===== config.mk =====
export PLATFORM = ihp-sg13g2
export DESIGN_NAME = serial_pattern_detector
export DESIGN_NICKNAME = d
export VERILOG_FILES = /design/src/rtl/serial_pattern_detector.sv
export SDC_FILE = /design/constraint.sdc
export NUM_CORES = 1
export LEC_CHECK = 0
export BUFFER_PORTS_ARGS = -buffer_cell sg13g2_buf_2
export CAP_MARGIN = 40
export CORE_AREA = 24 24 87 90
export DETAILED_ROUTE_END_ITERATION = 7
export DIE_AREA = 0 0 111 114
export SLEW_MARGIN = 15
export SYNTH_ARGS = -nofsm -noshare
export SYNTH_HDL_FRONTEND = slang
export SYNTH_SLANG_ARGS = --single-unit

===== constraint.sdc =====
create_clock -name clk -period 2.5 [get_ports clk]
set_input_delay 0 -clock clk [delete_from_list [all_inputs] [get_ports clk]]
set_output_delay 0 -clock clk [all_outputs]
set_load 0.01 [all_outputs]

===== src/rtl/serial_pattern_detector.sv =====
// Counts occurrences of a fixed bit pattern in a serial frame of FRAME_LEN bits.
// Results are registered and held in DONE until the next start.
module serial_pattern_detector #(
  parameter int unsigned PAT_LEN = 4,
  parameter logic [PAT_LEN-1:0] PATTERN = 4'b1011,
  parameter int unsigned FRAME_LEN = 10,
  parameter int unsigned CNT_W = 4,
  parameter int unsigned OVERLAP = 1
) (
  input  logic             clk,
  input  logic             rst,
  input  logic             start,
  input  logic             bit_in,
  input  logic             bit_valid,
  output logic             detect,
  output logic [CNT_W-1:0] match_count,
  output logic             busy,
  output logic             frame_done
);

  typedef enum logic [1:0] {
    IDLE = 2'd0,
    RUN  = 2'd1,
    DONE = 2'd2
  } state_t;

  localparam logic [3:0] PAT_M1 = 4'(PAT_LEN - 1);
  localparam logic [3:0] PAT_L  = 4'(PAT_LEN);
  localparam logic [3:0] LAST   = 4'(FRAME_LEN - 1);

  state_t             state_q;
  logic [PAT_LEN-1:0] win_q;
  logic [PAT_LEN-1:0] win_d;
  logic [3:0]         fill_q;
  logic [3:0]         bcnt_q;
  logic [CNT_W-1:0]   cnt_q;
  logic               det_q;
  logic               busy_q;
  logic               done_q;
  logic               hit;

  assign win_d = {win_q[PAT_LEN-2:0], bit_in};
  assign hit   = (win_d == PATTERN) && (fill_q >= PAT_M1);

  always_ff @(posedge clk) begin
    if (!rst) begin
      state_q <= IDLE;
      win_q   <= '0;
      fill_q  <= '0;
      bcnt_q  <= '0;
      cnt_q   <= '0;
      det_q   <= 1'b0;
      busy_q  <= 1'b0;
      done_q  <= 1'b0;
    end else begin
      det_q <= 1'b0;
      // start restarts from any state and drops a coincident bit
      if (start) begin
        state_q <= RUN;
        win_q   <= '0;
        fill_q  <= '0;
        bcnt_q  <= '0;
        cnt_q   <= '0;
        busy_q  <= 1'b1;
        done_q  <= 1'b0;
      end else if (state_q == RUN && bit_valid) begin
        win_q  <= win_d;
        bcnt_q <= bcnt_q + 4'd1;
        if (hit) begin
          det_q <= 1'b1;
          if (cnt_q != '1) cnt_q <= cnt_q + CNT_W'(1);
        end
        if (hit && OVERLAP == 0) begin
          fill_q <= '0;
        end else if (fill_q != PAT_L) begin
          fill_q <= fill_q + 4'd1;
        end
        if (bcnt_q == LAST) begin
          state_q <= DONE;
          busy_q  <= 1'b0;
          done_q  <= 1'b1;
        end
      end
    end
  end

  assign detect      = det_q;
  assign match_count = cnt_q;
  assign busy        = busy_q;
  assign frame_done  = done_q;

endmodule

==> results of run 1 <==
==> cells in the mapped netlist <==
library cell / count
nor2b_1: 2
buf_1: 1
tiehi: 1
buf_8: 1
buf_4: 1
nand3_1: 2
a21oi_2: 1
nor2_1: 14
nor4_2: 1
xnor2_1: 7
and4_1: 3
o21ai_1: 1
dfrbpq_1: 18
nand2_1: 8
and2_1: 3
a21oi_1: 5
and3_1: 1
mux2_1: 3
nand3b_1: 1
or3_1: 1
nor3_1: 9
inv_1: 6
nand2b_1: 3
==> area by class of cell <==
cell class	instances	share of cell area, %
Inverter	6	1.69
Clock inverter	2	0.563
Sequential cell	18	45.6
Clock buffer	5	2.35
Multi-Input combinational cell	65	34.2
Tie cell	18	6.76
Timing Repair Buffer	17	8.83
==> logic make-up (layout without fill, tap and decap cells) <==
family / Yosys count / count (layout) / synth area share [%]
DFF: 18 / 18 / 54.2
and+or+nand+nor: 48 / 48 / 26.8
muxes: 3 / 3 / 3.34
buffers and inverters: 9 / 30 / 4.79
xor gates and xnor gates: 7 / 7 / 6.24
other: 1 / 18 / 0.446
AOI/OAI and AO/OA: 7 / 7 / 4.24
==> worst reg2reg max path: cells and delay by family (launching register included) <==
kind	cells	stage delay (ns)
AO/OA/AOI/OAI	1	0.17
buffers and inverters	2	0.33
flip-flops	1	0.19
AND/OR/NAND/NOR	3	0.37
==> where the power goes <==
part | switching (mW) | internal [mW]
Clock | 0.0611 | 0.0420
Sequential | 0.00113 | 0.391
Combinational | 0.0124 | 0.0106
Total | 0.0746 | 0.443
==> state kept, by name, indices dropped and copies added, names as in the netlist <==
| signal | cells |
|---|---|
| bcnt_q | 4 |
| fill_q | 4 |
| match_count | 4 |
| win_q | 3 |
| detect | 1 |
| frame_done | 1 |
| state_q | 1 |
==> final timing paths <==
path / slack, ns / cells past startpoint / startpoint / endpoint
setup / recovery: 1.30 / 6 / start / state_q[0]
hold / removal: 0.08 / 3 / bit_in / win_q[0]
setup reg to reg: 1.33 / 6 / frame_done / match_count[0]
hold reg to reg: 0.32 / 2 / frame_done / frame_done
==> layer usage <==
metal	global-route usage [%]	vias up	wire (microns)
Metal5	0	-	0
Metal4	0	0	42
Metal3	4.55	8	875
Metal2	7.64	258	1350
Metal1	-	376	-
==> through the flow <==
stage	setup slack, ns	power (mW)
after global routing	1.20	0.538
after detailed placement	1.34	0.417
after floorplan	1.68	0.414
final	1.30	0.518
after global placement	1.39	0.417
after CTS	1.32	0.522
==> what timing repair did <==
action	CTS	global route
hold buffers	3	0
hold endpoints to repair	1	0
endpoints found under the setup margin	0	0
==> impl_metrics.env, run 1 <==
export IMPL_grt_overflow=0
export IMPL_gp_congestion=0.478
export IMPL_fin_crit_ns=1.20
export IMPL_syn_inst=93
export IMPL_synth_seq_cells=18
export IMPL_dr_pass1_iters=4
export IMPL_n_tap_cell=0
export IMPL_synth_area_leaders="dfrbpq_1, nor2_1, xnor2_1, nor3_1, nand2_1"
export IMPL_path_class="input port to register"
export IMPL_die_y_microns=114
export IMPL_syn_to_final_growth_pct=18.7
export IMPL_placed_cells=121
export IMPL_grt_setup_unrepaired="no"
export IMPL_whs_ns=0.0789
export IMPL_cts_setup_buffers=0
export IMPL_die_w_microns=111
export IMPL_finalCritPeriodShare_pct=48.1
export IMPL_crit_top_cell="dlygate4sd3_1"
export IMPL_seq_area_sq_um=882
export IMPL_crit_fanout=3
export IMPL_place_area_sq_mm=0.00183
export IMPL_layout_drive_gt1_share_pct=13.7
export IMPL_yosys_warnings=1
export IMPL_tns_ns=0
export IMPL_cts_buffers=5
export IMPL_final_cell_mix="dfrbpq_1, tiehi, buf_2"
export IMPL_worst_pin_slew_ns=0.188
export IMPL_maxSlewViolCount=0
export IMPL_drc=0
export IMPL_syn_area_per_cell_sq_um=17.5
export IMPL_num_nets_final=136
export IMPL_maxCapViolations=0
export IMPL_critical_path_required_ns=2.58
export IMPL_ant_nets=0
export IMPL_cts_max_level=2
export IMPL_hpwl_microns=1790
export IMPL_synth_top_cell_by_area="dfrbpq_1"
export IMPL_seq_area_frac_synth_pct=54.2
export IMPL_final_util_pct=50.8
export IMPL_totalWireLength_microns=2270
export IMPL_io_pin_count=12
export IMPL_finClkSkew_ns=0.00605
export IMPL_die_area_sq_mm=0.0127
export IMPL_cp_num_buf_inv=4
export IMPL_cts_resized=0
export IMPL_path_clk_slew_ns=0.05
export IMPL_cts_tree="built"
export IMPL_vias=642
export IMPL_grt_pass1_wl_microns=3890
export IMPL_peakVddDrop_v=0.00198
export IMPL_viasPerCell=4.90
export IMPL_arrival_ns=1.28
export IMPL_fmax_ghz=0.831
export IMPL_power_per_cell_area_mw_per_mm2=268
export IMPL_status="finished clean"
export IMPL_drv_fanout=0
export IMPL_crit_slowest_cell="dlygate4sd3_1"
export IMPL_synth_area_sq_mm=0.00163
export IMPL_rows=16
export IMPL_multiInputGateArea_sq_um=660
export IMPL_cp_end_kind="register"
export IMPL_clk_insertion_delay_late_ns=0.19
export IMPL_startpoint_type="input port"
export IMPL_hold_violations=0
export IMPL_nFillCells=217
export IMPL_synth_cell_type_count=23
export IMPL_wl_per_cell_microns=17.3
export IMPL_portBuffers=11
export IMPL_grt_start_max_net_pins=9
export IMPL_synth_top_area_share_pct=54.2
export IMPL_grtUsageTotal_pct=2.94
export IMPL_p_leak_nw=124
export IMPL_worstPathCellList="dlygate4sd3_1 > buf_2 > nand2_1 > dlygate4sd3_1 > o21ai_1 > dlygate4sd3_1"
export IMPL_core_area_sq_mm=0.00380
export IMPL_antennaDiodeCount=0
export IMPL_grt_pass1_vias=661
export IMPL_initial_utilization_pct=42.8
export IMPL_cts_sinks=18
export IMPL_critical_path_max_stage_delay_ns=0.39
export IMPL_finalNonFillerCells=131
export IMPL_setup_viol=0
export IMPL_max_slew_margin_rel_pct=92.5
export IMPL_fin_area_sq_mm=0.00193
export IMPL_drt_iter0_drc=24
export IMPL_antenna_found_initial=0
export IMPL_crit_family="buffers and inverters"
export IMPL_clock_path_buffers=2
export IMPL_hold_path_class="input port to register"
export IMPL_cts_root_buf="buf_2"
(Power assumes the default switching activity.)
==> inputs of run 2 (changes only) <==
==> constraint.sdc (replaced) <==
create_clock -name clk -period 1 [get_ports clk]
set_input_delay 0 -clock clk [delete_from_list [all_inputs] [get_ports clk]]
set_output_delay 0 -clock clk [all_outputs]
set_load 0.01 [all_outputs]
==> impl_metrics.env, run 2 (synthesis results as in run 1) <==
export IMPL_fin_crit_ns=0.968
export IMPL_fin_area_sq_mm=0.00205
export IMPL_critical_path_max_stage_delay_ns=0.20
export IMPL_cp_num_buf_inv=2
export IMPL_initial_utilization_pct=42.8
export IMPL_path_clk_slew_ns=0.06
export IMPL_max_slew_margin_rel_pct=90.3
export IMPL_layout_drive_gt1_share_pct=21.4
export IMPL_arrival_ns=1.03
export IMPL_fmax_ghz=1.03
export IMPL_grt_setup_unrepaired="yes"
export IMPL_nFillCells=222
export IMPL_antenna_found_initial=0
export IMPL_p_switching_mw=0.195
export IMPL_power_per_cell_area_mw_per_mm2=637
export IMPL_crit_slowest_cell="dfrbpq_2"
export IMPL_totalWireLength_microns=2590
export IMPL_place_area_sq_mm=0.00184
export IMPL_wl_per_cell_microns=18.5
export IMPL_syn_to_final_growth_pct=26.2
export IMPL_cts_max_level=2
export IMPL_grt_start_max_net_pins=9
export IMPL_dr_pass1_iters=3
export IMPL_p_leak_nw=115
export IMPL_finClkSkew_ns=0.00582
export IMPL_rows=16
export IMPL_whs_ns=0.0799
export IMPL_worstPathCellList="nand3b_1 > buf_2 > a21oi_2 > buf_1 > a21oi_2 > nor3_2"
export IMPL_hpwl_microns=1820
export IMPL_crit_family="buffers and inverters"
export IMPL_place_ws_ns=0.0539
export IMPL_die_y_microns=114
export IMPL_grt_pass1_wl_microns=4020
export IMPL_grtUsageTotal_pct=3.11
export IMPL_maxSlewViolCount=0
export IMPL_placed_cells=123
export IMPL_die_area_sq_mm=0.0127
export IMPL_viasPerCell=5.04
export IMPL_ant_nets=0
export IMPL_path_class="register to register"
export IMPL_startpoint_type="register"
export IMPL_finalCritPeriodShare_pct=96.8
export IMPL_clock_path_buffers=2
export IMPL_io_pin_count=12
export IMPL_peakVddDrop_v=0.00433
export IMPL_num_nets_final=145
export IMPL_p_seq_share_pct=75.0
export IMPL_cts_buffers=5
export IMPL_multiInputGateArea_sq_um=709
export IMPL_setup_slack_ns=0.0317
export IMPL_maxCapViolations=0
export IMPL_hold_violations=0
export IMPL_worst_pin_slew_ns=0.244
export IMPL_metal2_length_microns=1570
export IMPL_portBuffers=11
export IMPL_n_tap_cell=0
export IMPL_antennaDiodeCount=0
export IMPL_cts_root_buf="buf_2"
export IMPL_internal_power_mw=1.11
export IMPL_grt_pass1_vias=671
export IMPL_critical_path_required_ns=1.07
export IMPL_crit_top_cell="a21oi_2"
export IMPL_seq_area_sq_um=885
export IMPL_cts_tree="built"
export IMPL_finalNonFillerCells=140
export IMPL_cp_end_kind="register"
export IMPL_setup_viol=0
export IMPL_drv_fanout=0
export IMPL_top_layer_used="Metal4"
export IMPL_clk_insertion_delay_late_ns=0.19
export IMPL_drt_iter0_drc=39
export IMPL_die_w_microns=111
export IMPL_vias=706
export IMPL_gp_congestion=0.478
export IMPL_cts_sinks=18
export IMPL_p_sw_share_pct=14.9
export IMPL_wl_metal3_microns=957
export IMPL_pwr_share_comb_pct=5.1
export IMPL_clkPwrFrac_pct=19.9
export IMPL_metal4_length_microns=65
export IMPL_core_area_sq_mm=0.00380
export IMPL_status="finished clean"
export IMPL_hold_path_class="input port to register"
export IMPL_crit_fanout=8
export IMPL_final_cell_mix="tiehi, buf_2, dfrbpq_1"
export IMPL_drc=0
export IMPL_grt_overflow=0
## run 2: stage by stage
step / TNS, ns / util (%) / power [mW]
global placement: 0 / 48.5 / 1.04
floorplan: 0 / - / 1.03
finish: 0 / 54.0 / 1.31
detailed placement: 0 / 48.5 / 1.05
global route: -0.0987 / 54.0 / 1.36
CTS: 0 / 51.2 / 1.31
## run 2: layout make-up
type	count	share of cell area [%]
Sequential cell	18	43.1
Multi-Input combinational cell	65	34.5
Timing Repair Buffer	26	11.7
Tie cell	18	6.36
Clock buffer	5	2.21
Inverter	6	1.59
Clock inverter	2	0.530
## run 2: power groups by stage
stage	combinational, mW	sequential (mW)	clock (mW)
2_1_floorplan	0.0391	0.995	0
3_3_place_gp	0.0501	0.995	0
3_5_place_dp	0.0509	0.995	0
4_1_cts	0.0581	0.978	0.273
5_1_grt	0.0733	0.978	0.310
6_report	0.0667	0.981	0.261
## run 2: worst reg2reg max path, stage delays in order (launching register included)
cell      delay [ns]
dfrbpq_2        0.20
nand3b_1        0.13
buf_2           0.13
a21oi_2         0.14
buf_1           0.12
a21oi_2         0.06
nor3_2          0.07
## run 2: path summary, 6_finish.rpt
kind                                 start             end  slack (ns)  cells after the start
worst max register to register  frame_done  match_count[0]        0.03                      6
worst min register to register  state_q[0]      state_q[0]        0.32                      2
worst min-delay path                bit_in        win_q[0]        0.08                      3
worst max-delay path            frame_done  match_count[0]        0.03                      6
## run 2: timing repair
action,in CTS,in global routing
gates resized for setup,0,11
endpoints found under the hold margin,1,0
setup buffers,0,7
hold buffers,3,0
setup endpoints to repair,0,8
## run 2: layer usage
| layer | track usage [%] | vias to the layer above |
|---|---|---|
| Metal5 | 0 | - |
| Metal3 | 4.21 | 10 |
| Metal2 | 8.87 | 301 |
| Metal1 | - | 395 |
| Metal4 | 0 | 0 |
==> inputs of run 3 (changes only) <==
--- a/config.mk
+++ b/config.mk
@@ -10,6 +10,7 @@
 export CORE_AREA = 24 24 87 90
 export DETAILED_ROUTE_END_ITERATION = 7
 export DIE_AREA = 0 0 111 114
+export RECOVER_POWER = 50
 export SLEW_MARGIN = 15
 export SYNTH_ARGS = -nofsm -noshare
 export SYNTH_HDL_FRONTEND = slang
==> impl_metrics.env, run 3 (synthesis results as in run 1) <==
export IMPL_peakVddDrop_v=0.00430
export IMPL_path_clk_slew_ns=0.06
export IMPL_io_pin_count=12
export IMPL_num_nets_final=145
export IMPL_totalWireLength_microns=2610
export IMPL_internal_power_mw=1.11
export IMPL_viasPerCell=5.14
export IMPL_wl_metal3_microns=967
export IMPL_portBuffers=11
export IMPL_crit_fanout=8
export IMPL_cts_root_buf="buf_2"
export IMPL_dr_pass1_iters=3
export IMPL_n_tap_cell=0
export IMPL_finalCritPeriodShare_pct=97.1
export IMPL_metal4_length_microns=69
export IMPL_initial_utilization_pct=42.8
export IMPL_vias=720
export IMPL_maxSlewViolCount=0
export IMPL_rows=16
export IMPL_metal2_length_microns=1570
export IMPL_path_class="register to register"
export IMPL_die_y_microns=114
export IMPL_cts_sinks=18
export IMPL_hold_violations=0
export IMPL_p_seq_share_pct=75.0
export IMPL_grt_pass1_vias=671
export IMPL_drv_fanout=0
export IMPL_drc=0
export IMPL_setup_viol=0
export IMPL_clkPwrFrac_pct=19.9
export IMPL_fin_crit_ns=0.971
export IMPL_cts_max_level=2
export IMPL_crit_family="buffers and inverters"
export IMPL_whs_ns=0.0797
export IMPL_fmax_ghz=1.03
export IMPL_startpoint_type="register"
export IMPL_critical_path_required_ns=1.07
export IMPL_finClkSkew_ns=0.00648
export IMPL_drt_iter0_drc=40
export IMPL_power_per_cell_area_mw_per_mm2=640
export IMPL_cts_tree="built"
export IMPL_grtUsageTotal_pct=3.11
export IMPL_core_area_sq_mm=0.00380
export IMPL_p_sw_share_pct=14.9
export IMPL_final_common_cell="tiehi"
export IMPL_arrival_ns=1.04
export IMPL_gp_congestion=0.478
export IMPL_clk_insertion_delay_late_ns=0.19
export IMPL_worstPathCellList="nand3b_1 > buf_2 > a21oi_2 > buf_1 > a21oi_2 > nor3_2"
export IMPL_cp_end_kind="register"
export IMPL_layout_drive_gt1_share_pct=17.1
export IMPL_place_area_sq_mm=0.00184
export IMPL_pwr_share_comb_pct=5.1
export IMPL_cp_num_buf_inv=2
export IMPL_hold_path_class="input port to register"
export IMPL_cts_buffers=5
export IMPL_fin_area_sq_mm=0.00204
export IMPL_wl_per_cell_microns=18.6
export IMPL_antennaDiodeCount=0
export IMPL_clock_path_buffers=2
export IMPL_max_slew_margin_rel_pct=90.3
export IMPL_nFillCells=223
export IMPL_die_area_sq_mm=0.0127
export IMPL_final_cell_mix="tiehi, dfrbpq_1, buf_1"
export IMPL_critical_path_max_stage_delay_ns=0.20
export IMPL_crit_top_cell="a21oi_2"
export IMPL_antenna_found_initial=0
export IMPL_p_leak_nw=115
export IMPL_ant_nets=0
export IMPL_grt_start_max_net_pins=9
export IMPL_crit_slowest_cell="dfrbpq_2"
export IMPL_grt_setup_unrepaired="yes"
export IMPL_grt_overflow=0
export IMPL_grt_pass1_wl_microns=4020
export IMPL_p_switching_mw=0.195
export IMPL_die_w_microns=111
export IMPL_hpwl_microns=1820
export IMPL_status="finished clean"
export IMPL_maxCapViolations=0
export IMPL_syn_to_final_growth_pct=25.5
export IMPL_worst_pin_slew_ns=0.244
[run 3: worst reg2reg max path, delay by kind of cell (launching register included)]
family,cells,stage delay (ns)
compound gates,2,0.20
buf+inv,2,0.25
flops,1,0.20
simple gates,2,0.21
[run 3: stage by stage]
stage / setup TNS, ns / setup WS (ns) / util, % / power, mW / std cells
2_1_floorplan: 0 / 0.178 / - / 1.03 / 110
6_report: 0 / 0.0286 / 53.7 / 1.31 / 140
5_1_grt: -0.130 / -0.0372 / 53.7 / 1.36 / 140
3_3_place_gp: 0 / 0.0980 / 48.5 / 1.04 / 123
3_5_place_dp: 0 / 0.0539 / 48.5 / 1.05 / 123
4_1_cts: 0 / 0.0302 / 51.2 / 1.31 / 133
[run 3: per-layer routing]
layer   vias up  track usage [%]  share of wire, %
Metal1      395                -                 -
Metal2      315             8.87                60
Metal3       10             4.21                37
Metal4        0                0               2.6
Metal5        -                0                 0
[run 3: worst paths after layout]
kind | start | to | slack [ns] | cells after the start
worst max-delay path | frame_done | match_count[0] | 0.03 | 6
worst min-delay path | bit_in | win_q[0] | 0.08 | 3
worst max register to register | frame_done | match_count[0] | 0.03 | 6
worst min register to register | state_q[0] | state_q[0] | 0.32 | 2
[run 3: cell type report]
class	instances	area (sq um)	area share [%]
Clock inverter	2	10.9	0.533
Timing Repair Buffer	26	229	11.2
Tie cell	18	131	6.39
Inverter	6	32.7	1.60
Clock buffer	5	45.4	2.22
Sequential cell	18	885	43.3
Multi-Input combinational cell	65	709	34.7
[run 3: power by group through the flow]
stage               logic [mW]  clock network [mW]  registers [mW]
finish                  0.0662               0.261           0.981
global route            0.0728               0.310           0.978
CTS                     0.0581               0.273           0.978
detailed placement      0.0509                   0           0.995
global placement        0.0501                   0           0.995
floorplan               0.0391                   0           0.995
[run 3: repair_timing]
item / CTS / global route
hold endpoints to repair: 1 / 0
hold buffers: 3 / 0
resized for setup: 0 / 11
setup endpoints to repair: 0 / 8
setup buffers: 0 / 7
